**config.mk**
```make
export PLATFORM = asap7
export DESIGN_NAME = scan_sequencer
export DESIGN_NICKNAME = d
export VERILOG_FILES = /design/src/rtl/scan_sequencer.sv
export SDC_FILE = /design/constraint.sdc
export NUM_CORES = 1
export LEC_CHECK = 0
export BUFFER_PORTS_ARGS = -buffer_cell BUFx2_ASAP7_75t_R
export CORE_MARGIN = 1
export CORE_UTILIZATION = 52
export CORNER = BC
export CTS_CLUSTER_DIAMETER = 50
export DETAILED_ROUTE_END_ITERATION = 16
export PLACE_DENSITY = 0.79
export SLEW_MARGIN = 20
export SYNTH_ARGS = -nofsm -noshare
export SYNTH_HDL_FRONTEND = slang
export SYNTH_SLANG_ARGS = --single-unit
```
**constraint.sdc**
```tcl
# times in ps, capacitances in fF
create_clock -name clk -period 420 [get_ports clk]
set_clock_uncertainty 10 [all_clocks]
set_input_delay 84 -clock clk [delete_from_list [all_inputs] [get_ports clk]]
set_output_delay 84 -clock clk [all_outputs]
set_load 2 [all_outputs]
```
**src/rtl/scan_sequencer.sv**
```systemverilog
// Turntable scan sequencer: for each angular position it settles, captures one
// camera frame between two vsync edges, waits for processing, then steps the table.
module scan_sequencer #(
  parameter int unsigned STEPS_PER_REV = 200,
  parameter int unsigned SETTLE_CYCLES = 1000000,
  parameter int unsigned STEP_PULSE    = 500
) (
  input  logic       clk,
  input  logic       reset_n,
  input  logic       start,
  input  logic       abort,
  input  logic       vsync,
  input  logic       frame_done,
  output logic       latch,
  output logic       step_out,
  output logic       dir_out,
  output logic       busy,
  output logic       done,
  output logic [7:0] step_index
);

  typedef enum logic [2:0] {
    IDLE, SETTLE, ARM, CAPTURE, PROCESS, STEP_HI, STEP_LO, DONE
  } state_t;

  localparam int unsigned SETTLE_EFF  = (SETTLE_CYCLES == 0) ? 1 : SETTLE_CYCLES;
  localparam logic [31:0] SETTLE_LAST = 32'(SETTLE_EFF - 1);
  localparam logic [31:0] PULSE_LAST  = 32'(STEP_PULSE - 1);
  localparam logic [7:0]  LAST_INDEX  = 8'(STEPS_PER_REV - 1);

  state_t      state;
  logic [31:0] count;
  logic        start_q;
  logic        vsync_q;
  logic        primed;
  logic        start_rise;
  logic        vsync_rise;

  // primed stays low for the first cycle after reset so a start level held
  // through reset release is never mistaken for a fresh request.
  assign start_rise = primed & start & ~start_q;
  assign vsync_rise = vsync & ~vsync_q;

  always_ff @(posedge clk) begin
    if (!reset_n) begin
      state      <= IDLE;
      count      <= '0;
      start_q    <= 1'b0;
      vsync_q    <= 1'b0;
      primed     <= 1'b0;
      latch      <= 1'b0;
      step_out   <= 1'b0;
      dir_out    <= 1'b1;
      busy       <= 1'b0;
      done       <= 1'b0;
      step_index <= '0;
    end else begin
      start_q <= start;
      vsync_q <= vsync;
      primed  <= 1'b1;
      dir_out <= 1'b1;
      if (abort && state != IDLE) begin
        state      <= IDLE;
        count      <= '0;
        latch      <= 1'b0;
        step_out   <= 1'b0;
        busy       <= 1'b0;
        done       <= 1'b0;
        step_index <= '0;
      end else begin
        case (state)
          IDLE: begin
            if (start_rise && !abort) begin
              state      <= SETTLE;
              busy       <= 1'b1;
              step_index <= '0;
              count      <= '0;
            end
          end
          SETTLE: begin
            if (count == SETTLE_LAST) begin
              state <= ARM;
              count <= '0;
            end else begin
              count <= count + 32'd1;
            end
          end
          ARM: begin
            if (vsync_rise) begin
              state <= CAPTURE;
              latch <= 1'b1;
            end
          end
          CAPTURE: begin
            if (vsync_rise) begin
              state <= PROCESS;
              latch <= 1'b0;
            end
          end
          PROCESS: begin
            if (frame_done) begin
              if (step_index == LAST_INDEX) begin
                state <= DONE;
                done  <= 1'b1;
              end else begin
                state    <= STEP_HI;
                step_out <= 1'b1;
                count    <= '0;
              end
            end
          end
          STEP_HI: begin
            if (count == PULSE_LAST) begin
              state    <= STEP_LO;
              step_out <= 1'b0;
              count    <= '0;
            end else begin
              count <= count + 32'd1;
            end
          end
          STEP_LO: begin
            if (count == PULSE_LAST) begin
              state      <= SETTLE;
              step_index <= step_index + 8'd1;
              count      <= '0;
            end else begin
              count <= count + 32'd1;
            end
          end
          DONE: begin
            state      <= IDLE;
            done       <= 1'b0;
            busy       <= 1'b0;
            step_index <= '0;
          end
          default: state <= IDLE;
        endcase
      end
    end
  end

endmodule

```
==> results.txt, run 1 <==
TNS Setup: 0 ps
Seq/Total Area, Yosys: 0.3244
synth warn: 1
Worst Path Max Fanout: 16
Post-CTS Setup Bufs: 0
final worst path period need: 314.6 ps
reg2reg start: state[0]
drt first pass iters: 3
M3 wire length: 440 um
share of cells above drive strength 1: 0.2546
Clock Tree Root: BUFx2
Worst Setup SP: state[0]
routed len/inst: 1.899 um
Max transition margin: 0.7478
Worst Setup EP: count[1]
clock buffer depth: 2
Synth Flop Type: DFFHQNx1
Sink Count: 50
net count of the mapped netlist: 379
io pins: 19
R2R cell count: 7
RD Place Congestion: 0.5554
drc violations: 0
Netlist cell types: 31
period utilization: 0.7491
Remaining Overflow, GRT: 0
M2 WL: 307 um
core area: 84.77 um2
status: finished clean
post-route ant nets: 0
vias in the first global route: 3133
htree depth: 2
crit path DAT: 338 ps
Via Count: 3296
Syn-to-layout area delta: 5.093%
width of the die: 11.30 um
Worst R2R End: count[1]
worst-margin pin slew: 80.72 ps
synthesized netlist cell count: 373
# nets final: 382
Worst Setup End Kind: flop
most common cell in the netlist: DFFHQNx1
# setup viols final: 0
Worst-path clk slew: 33 ps
top post-synthesis cells by count: 50 x DFFHQNx1, 47 x INVx1, 30 x OR4x1
Peak VDD IR: 2465 uV
Avg Cell Area, Syn: 0.1205 um2
gr usage total: 0.08348
RSZ-0062 raised after global routing: false
Hold Path Class: in -> reg
CTS tree: built
startpoint type of the worst setup path: flop
area leader, netlist: DFFHQNx1
Starting DRT DRC Count: 100
P_leak: 29.23 nW
fill count: 431
Post-Syn Area: 44.95 um2
Hold Fails Final Rpt: 0
CTS Hold Bufs: 0
pin count of the biggest net entering global routing: 23
CP Class: reg -> reg
DR WL M4: 70 um
Clk Latency, worst-skew pair: 43 ps
Yosys top cell area share: 0.3244
synthesized flop and latch total: 50
final WL: 845 um
TritonCTS buffer count: 5
height of the chip: 11.30 um
post-CTS sizing: 0
Fmax achieved: 3178 MHz
Vias/cell: 7.407
first-pass GRT wire length: 1378 um
async set-or-reset flop fraction in the synthesized netlist: 0
cell row count: 34
Max-Cap Viols: 0
Initial Util: 0.5303
top cells by area, synth: DFFHQNx1 32%, OR4x1 6.8%, AND3x1 5.6%
Reg2Reg Setup Slack: 105 ps
Tot Pwr: 0.0004124 W
final slew viol count: 0
hpwl dp: 635.9 um
I/O Buffers: 17
DIE AREA: 127.6 um2
# diodes: 0
PD cells: 8731 nW/um2
worst path required time: 444 ps
## stage by stage
step	instances	cell area (um2)	hold slack (ps)	utilization	setup WS, ps
finish	445	47.24	32.89	0.5573	105.4
global route	445	47.24	31.36	0.5573	100.5
CTS	445	47.24	32.76	0.5573	112.1
detailed placement	437	46.45	38.96	0.5480	114.1
global placement	437	46.45	37.79	0.5480	117.0
floorplan	373	44.95	38.29	-	157.1
## area by class of cell
class | count | area (um2) | share of cell area
sequential | 50 | 14.58 | 0.3086
tie | 1 | 0.04374 | 0.0009259
clock buffer | 8 | 0.7873 | 0.01667
tap | 68 | 1.983 | 0.04198
timing repair buffer | 18 | 1.327 | 0.02809
multi-input combinational | 253 | 26.46 | 0.5602
inverter | 47 | 2.056 | 0.04352
## cell usage in the layout, fill, tap and decap left out, types with 14 or more instances in the layout
cell | synthesis | layout
AND2x2 | 26 | 26
DFFHQNx1 | 50 | 50
INVx1 | 47 | 47
OR4x1 | 30 | 30
OR3x1 | 16 | 16
BUFx2 | 18 | 23
NOR2x1 | 14 | 14
AND4x1 | 17 | 17
AO21x1 | 20 | 20
AND3x1 | 29 | 29
## worst max-delay path: stages, from the launching register on
cell and delay (ps):
DFFHQNx1 75, INVx1 35, OR4x1 42, OAI21x1 13, AO221x1 18, AO221x1 50
BUFx3 32, AND3x1 22
## routing by layer
layer / GRT usage / part of all wire / up-vias
M4: 0.02422 / 0.083 / 26
M7: 0 / 0 / -
M3: 0.1777 / 0.52 / 175
M1: - / - / 1329
M2: 0.1785 / 0.36 / 1766
M5: 0.02446 / 0.031 / 0
M6: 0 / 0 / 0
## power by group
group	leakage [nW]	switching [W]	internal [W]
clock	0.576	0.0000585	0.0000413
combinational	20.4	0.0000672	0.0000445
sequential	8.22	0.0000128	0.000188
total	29.2	0.000138	0.000274
## registers in the layout, summed over array words and instances, names as in the netlist
name / flops
busy: 1
vsync_q: 1
start_q: 1
step_index: 8
count: 32
primed: 1
state: 3
done: 1
step_out: 1
latch: 1
## cells by family after synthesis
kind of cell,Yosys count,synth area share
other cells,1,0.0009731
flops,50,0.3244
buf+inv,69,0.08596
xor+xnor,16,0.05709
simple gates,176,0.3814
compound gates,61,0.1502
## worst min-delay path by stage
| stage | end | depth (start not counted) | from | slack [ps] |
|---|---|---|---|---|
| 5_1_grt | primed | 1 | reset_n | 31 |
| 3_3_place_gp | busy | 3 | busy | 38 |
| 4_1_cts | primed | 1 | reset_n | 33 |
| 6_report | primed | 1 | reset_n | 33 |
| 2_1_floorplan | step_out | 2 | step_out | 38 |
| 3_5_place_dp | busy | 3 | busy | 39 |
Power figures use the tool's default switching activity.
==> run 2: changes to the inputs <==
--- a/config.mk
+++ b/config.mk
@@ -5,13 +5,14 @@
 export SDC_FILE = /design/constraint.sdc
 export NUM_CORES = 1
 export LEC_CHECK = 0
+export ABC_AREA = 1
 export BUFFER_PORTS_ARGS = -buffer_cell BUFx2_ASAP7_75t_R
 export CORE_MARGIN = 1
 export CORE_UTILIZATION = 52
 export CORNER = BC
 export CTS_CLUSTER_DIAMETER = 50
 export DETAILED_ROUTE_END_ITERATION = 16
-export PLACE_DENSITY = 0.79
+export PLACE_DENSITY = 0.78
 export SLEW_MARGIN = 20
 export SYNTH_ARGS = -nofsm -noshare
 export SYNTH_HDL_FRONTEND = slang
==> constraint.sdc (replaced) <==
# times in ps, capacitances in fF
create_clock -name clk -period 300 [get_ports clk]
set_clock_uncertainty 10 [all_clocks]
set_input_delay 60 -clock clk [delete_from_list [all_inputs] [get_ports clk]]
set_output_delay 60 -clock clk [all_outputs]
set_load 2 [all_outputs]
==> run 2 against run 1 <==
  * Synthesized cell count grew 26%
  * Setup slack worse by 73 ps
  * Largest cell class unchanged
  * Global-route usage is 0.96 points lower
  * Worst hold slack worse by 26 ps
  * Core utilization up 0.82 points
==> results.txt, run 2 <==
status: finished clean
width of the die: 12.34 um (+9.2%)
I/O Buffers: 17 (unchanged)
crit path DAT: 289 ps (-50 ps)
height of the chip: 12.34 um (+9.2%)
Comb pwr share: 0.332 (+0.061)
share of cells above drive strength 1: 0.2213 (-0.03335)
hpwl dp: 684.2 um (+7.6%)
Avg Cell Area, Syn: 0.1182 um2 (-1.9%)
drc violations: 0 (unchanged)
final slew viol count: 0 (unchanged)
largest family of logic cells by synthesized area: simple AND/OR/NAND/NOR gates
Worst Setup EP: count[23]
drt first pass iters: 4 (+1)
area leader, netlist: DFFHQNx1
net count of the mapped netlist: 476 (+26%)
CTS tree: built
PD cells: 11030 nW/um2 (+26%)
Seq pwr share: 0.436 (-0.051)
Max transition margin: 0.7264 (-0.02140)
Initial Util: 0.5420 (+0.01170)
max reg flops: 32 (unchanged)
pin count of the biggest net entering global routing: 29 (+26%)
io pins: 19 (unchanged)
Reg2Reg Setup Slack: 32 ps (-73 ps)
XOR/XNOR share of the synthesized area: 0.06352 (+0.006430)
top cells by area, synth: DFFHQNx1 26%, NOR2x1 15%, NAND2x1 14%
synth warn: 1 (unchanged)
most common cell in the netlist: NOR2x1
P_sw: 0.0002537 W (+83%)
Worst Setup End Kind: flop
Worst Path Max Fanout: 19 (+3)
core area: 102.5 um2 (+21%)
final WL: 858 um (+1.5%)
R2R cell count: 8 (+1)
Vias/cell: 6.125 (-17%)
Net Sw Frac: 0.3971 (+0.06142)
startpoint type of the worst setup path: flop
Netlist cell types: 32 (+3.2%)
Sink Count: 50 (unchanged)
Clk Latency, worst-skew pair: 43 ps (about the same)
P_leak: 34.83 nW (+19%)
worst-margin pin slew: 87.56 ps (+6.849 ps)
Clock Tree Root: BUFx2
gr usage total: 0.07385 (-0.009637)
placed inst area: 57.12 um2 (+23%)
Synth Flop Type: DFFHQNx1
fill count: 543 (+26%)
Max-Cap Viols: 0 (unchanged)
Seq/Total Area, Yosys: 0.2625 (-0.06189)
RD Place Congestion: 0.5215 (-6.1%)
Remaining Overflow, GRT: 0 (unchanged)
Hold Path Class: in -> reg
# setup viols final: 0 (unchanged)
share of the synthesized area in compound gates (AO/OA/AOI/OAI): 0.1123 (-0.03784)
worst path required time: 321 ps (-123 ps)
internal power: 0.0003853 W (+41%)
commonest cells after routing, fill and taps aside: 95 x NOR2x1, 88 x NAND2x1, 50 x INVx1, 50 x DFFHQNx1
Syn-to-layout area delta: 4.330%
async set-or-reset flop fraction in the synthesized netlist: 0 (unchanged)
TNS Setup: 0 ps (unchanged)
CP Class: reg -> reg
Fmax achieved: 3736 MHz (+18%)
clock buffer depth: 2 (unchanged)
routed len/inst: 1.552 um (-18%)
cell row count: 37 (+8.8%)
Post-Syn Area: 55.55 um2 (+24%)
Hold Fails Final Rpt: 0 (unchanged)
Most flops, register: count
final hold slack: 6.921 ps (-25.97 ps)
period utilization: 0.8922 (+0.1431)
post-CTS sizing: 0 (unchanged)
top routing layer used: M5
Clock Power Share: 0.233 (-0.009)
top post-synthesis cells by count: 95 x NOR2x1, 88 x NAND2x1, 50 x DFFHQNx1, 50 x INVx1, 22 x AND2x2
DR WL M4: 51 um (-27%)
final worst path period need: 267.7 ps (-46.98 ps)
TritonCTS buffer count: 5 (unchanged)
Worst-path clk slew: 33 ps (about the same)
CTS Hold Bufs: 0 (unchanged)
# nets final: 485 (+27%)
adder-cell share of the synthesized area: 0 (unchanged)
M2 WL: 353 um (+15%)
post-route ant nets: 0 (unchanged)
post-layout util: 0.5654 (+0.008158)
Worst R2R End: count[23]
reg2reg start: state[0]
Simple-Gate Fraction of Synth Area: 0.4787 (+0.09729)
synthesized netlist cell count: 470 (+26%)
most common cell after layout, fill and taps aside: NOR2x1
vias in the first global route: 3337 (+6.5%)
RSZ-0062 raised after global routing: false
synthesized flop and latch total: 50 (unchanged)
Top Registers: count (32), step_index (8), state (3)
first-pass GRT wire length: 1484 um (+7.7%)
DIE AREA: 152.2 um2 (+19%)
htree depth: 2 (unchanged)
Tot Pwr: 0.0006390 W (+55%)
# diodes: 0 (unchanged)
Starting DRT DRC Count: 38 (-62%)
post-route cell area: 57.96 um2 (+23%)
Yosys top cell area share: 0.2625 (-0.06189)
M3 wire length: 442 um (+0.45%)
Via Count: 3387 (+2.8%)
Worst Setup SP: state[0]
Peak VDD IR: 4928 uV (+100%)
Post-CTS Setup Bufs: 0 (unchanged)
==> run 2: changes by cell type after synthesis, moves of 16 or more <==
cell	previous run	this run
OR4x1	30	5
NOR2x2	0	17
NAND2x1	13	88
NOR2x1	14	95
OR3x1	16	0
AOI21x1	4	20
AND3x1	29	11
==> run 2: power by group through the flow <==
| stage | Clock, W | Sequential, W | Combinational [W] |
|---|---|---|---|
| final | 0.000149 | 0.000278 | 0.000212 |
| after global routing | 0.000159 | 0.000279 | 0.000223 |
| after CTS | 0.000152 | 0.000278 | 0.000213 |
| after detailed placement | 0 | 0.000288 | 0.000213 |
| after global placement | 0 | 0.000288 | 0.000211 |
| after floorplan | 0 | 0.000278 | 0.000237 |
==> run 2: layout make-up <==
class                      count  area, um2  area share
tie                            1    0.04374   0.0007547
tap                           74      2.158     0.03723
inverter                      55      2.566     0.04428
sequential                    50      14.58      0.2516
clock buffer                   7     0.8311     0.01434
timing repair buffer          19      1.414     0.02440
multi-input combinational    347      36.36      0.6274
==> run 2: worst max-delay path: stages (launching register included) <==
cell and delay, ps:
DFFHQNx1 75, NAND2x2 16, NOR2x2 15, AOI21x1 15, INVx1 14, NOR2x2 34, NAND2x1 33, XNOR2x2 30
NOR2x1 8
==> run 2: metrics by stage <==
| stage | cells | worst slack (ps) |
|---|---|---|
| 5_1_grt | 553 | 22.49 |
| 3_5_place_dp | 546 | 39.48 |
| 6_report | 553 | 32.34 |
| 2_1_floorplan | 470 | 71.62 |
| 4_1_cts | 553 | 33.47 |
| 3_3_place_gp | 546 | 45.62 |
==> run 2: kinds of logic (layout without fill, tap and decap cells) <==
logic type / Yosys count / in the layout
other cells: 1 / 1
compound gates: 57 / 57
flops: 50 / 50
xor+xnor: 22 / 22
buf+inv: 72 / 81
simple gates: 268 / 268
==> run 2: routing by layer <==
metal,track usage,up-vias
M1,-,1462
M2,0.1660,1807
M3,0.1588,104
M4,0.01666,14
M5,0.01504,0
M6,0,0
M7,0,-
==> run 2: worst min path at each step <==
stage / slack, ps / startpoint / endpoint / cells after the start
global route: 4 / reset_n / primed / 1
CTS: 6 / reset_n / primed / 1
floorplan: 37 / count[30] / count[30] / 2
finish: 7 / reset_n / primed / 1
detailed placement: 33 / busy / busy / 2
global placement: 34 / busy / busy / 2
==> run 3: changes to the inputs <==
--- a/config.mk
+++ b/config.mk
@@ -12,7 +12,7 @@
 export CORNER = BC
 export CTS_CLUSTER_DIAMETER = 50
 export DETAILED_ROUTE_END_ITERATION = 16
-export PLACE_DENSITY = 0.78
+export PLACE_DENSITY = 0.71
 export SLEW_MARGIN = 20
 export SYNTH_ARGS = -nofsm -noshare
 export SYNTH_HDL_FRONTEND = slang
==> run 3 against run 2 <==
  * Sequential share of layout area barely moved
  * First-iteration DRC count fell by 2.6%
  * Sequential cell count did not move
  * Critical endpoint is now count[6]
  * Largest cell class unchanged
  * Largest power group unchanged
==> results.txt, run 3 (synthesis results as in run 2) <==
Initial Util: 0.5420 (unchanged)
# diodes: 0 (unchanged)
final WL: 858 um (unchanged)
status: finished clean
width of the die: 12.34 um (unchanged)
Slowest cell on crit path: DFFHQNx1
M3 wire length: 435 um (-1.6%)
CP Class: reg -> reg
drc violations: 0 (unchanged)
fill count: 560 (+3.1%)
core area: 102.5 um2 (unchanged)
PD cells: 10860 nW/um2 (-1.5%)
Vias/cell: 6.058 (-1.1%)
period utilization: 0.8903 (-0.001928)
share of cells above drive strength 1: 0.2229 (+0.001622)
P_leak: 34.73 nW (-0.28%)
Remaining Overflow, GRT: 0 (unchanged)
Syn-to-layout area delta: 4.252% (about the same)
gr usage total: 0.07320 (-0.0006460)
Worst-path clk slew: 33 ps (about the same)
Worst Setup End Kind: flop
io pins: 19 (unchanged)
RSZ-0062 raised after global routing: false
dpl ws: 36.68 ps (-2.800 ps)
cell row count: 37 (unchanged)
crit path DAT: 287 ps (about the same)
worst path required time: 320 ps (about the same)
final worst path period need: 267.1 ps (-0.5785 ps)
# setup viols final: 0 (unchanged)
htree depth: 2 (unchanged)
CP most frequent cell: NOR2x2
RD Place Congestion: 0.5391 (+3.4%)
most common cell after layout, fill and taps aside: NOR2x1
Max transition margin: 0.7341 (+0.007721)
startpoint type of the worst setup path: flop
post-route ant nets: 0 (unchanged)
Fmax achieved: 3744 MHz (+0.22%)
drt first pass iters: 2 (-2)
routed len/inst: 1.549 um (-0.18%)
post-CTS sizing: 0 (unchanged)
Inst Count DP: 546 (unchanged)
worst-margin pin slew: 85.09 ps (-2.471 ps)
commonest cells after routing, fill and taps aside: 95 x NOR2x1, 88 x NAND2x1, 50 x INVx1, 50 x DFFHQNx1, 23 x BUFx2
pin count of the biggest net entering global routing: 29 (unchanged)
I/O Buffers: 17 (unchanged)
M2 WL: 357 um (+1.1%)
final slew viol count: 0 (unchanged)
Peak VDD IR: 4426 uV (-10%)
Clk Latency, worst-skew pair: 43 ps (about the same)
vias in the first global route: 3309 (-0.84%)
Most flops, register: count
critical-path cell list: NAND2x2 -> NOR2x2 -> AOI21x1 -> INVx1 -> NOR2x2 -> NAND2x1 -> XNOR2x2 -> NOR2x1
DIE AREA: 152.2 um2 (unchanged)
max reg flops: 32 (unchanged)
post-route insts no fill: 554 (+0.18%)
height of the chip: 12.34 um (unchanged)
crit-path max cell delay: 74 ps (about the same)
hpwl dp: 695.8 um (+1.7%)
DR WL M4: 52 um (+2.0%)
Hold Fails Final Rpt: 0 (unchanged)
Via Count: 3356 (-0.92%)
CTS tree: built
Top Registers: count (32), step_index (8), state (3)
Hold Path Class: in -> reg
TritonCTS buffer count: 5 (unchanged)
CTS Hold Bufs: 0 (unchanged)
Max-Cap Viols: 0 (unchanged)
Clock Tree Root: BUFx2
Starting DRT DRC Count: 37 (-2.6%)
first-pass GRT wire length: 1462 um (-1.5%)
Sink Count: 50 (unchanged)
Post-CTS Setup Bufs: 0 (unchanged)
clock buffer depth: 2 (unchanged)
worst setup margin: 32.92 ps (+0.5785 ps)
# nets final: 485 (unchanged)
TNS Setup: 0 ps (unchanged)
Worst Path Max Fanout: 19 (unchanged)
Reg2Reg Setup Slack: 33 ps (about the same)
==> run 3: cell count changes in the layout (fill, tap and decap cells not counted) <==
cell,delta
BUFx12,-1
BUFx2,+1
BUFx4f,+1
==> run 3: critical path: cells and delay by family, from the launching register on <==
| family | cells | cell delay, ps |
|---|---|---|
| and+or+nand+nor | 5 | 104 |
| DFF | 1 | 74 |
| xor gates and xnor gates | 1 | 29 |
| AOI/OAI and AO/OA | 1 | 16 |
| buffers and inverters | 1 | 14 |
==> run 3: routing by layer <==
metal,vias up,track usage,part of all wire
M2,1775,0.1653,0.42
M5,0,0.01449,0.014
M1,1463,-,-
M3,105,0.1580,0.51
M6,0,0,0
M7,-,0,0
M4,13,0.01534,0.061
==> run 3: per-stage QoR <==
stage	area [um2]	utilization	total power [W]	hold slack [ps]
floorplan	55.55	-	0.0005150	37.10
global placement	57.12	0.5573	0.0005010	32.68
detailed placement	57.12	0.5573	0.0005015	32.91
CTS	57.91	0.5650	0.0006333	5.640
global route	57.91	0.5650	0.0006478	3.216
finish	57.91	0.5650	0.0006287	6.414
==> run 3: cell type report <==
class / count / area (um2) / area share
Timing Repair Buffer: 19 / 1.414 / 0.02442
Tap cell: 74 / 2.158 / 0.03726
Multi-Input combinational cell: 347 / 36.36 / 0.6279
Sequential cell: 50 / 14.58 / 0.2518
Tie cell: 1 / 0.04374 / 0.0007553
Inverter: 55 / 2.566 / 0.04431
Clock buffer: 8 / 0.7873 / 0.01360
==> run 3: worst paths after layout <==
path | end | cells after the start | start
worst max-delay path | count[6] | 8 | state[0]
worst min-delay path | primed | 1 | reset_n
worst max register to register | count[6] | 8 | state[0]
worst min register to register | busy | 2 | busy
==> run 3: power by group <==
group          switching (W)  internal [W]  leakage [nW]
combinational       0.000158     0.0000546          25.9
sequential         0.0000157      0.000262          8.22
clock              0.0000805     0.0000576         0.576
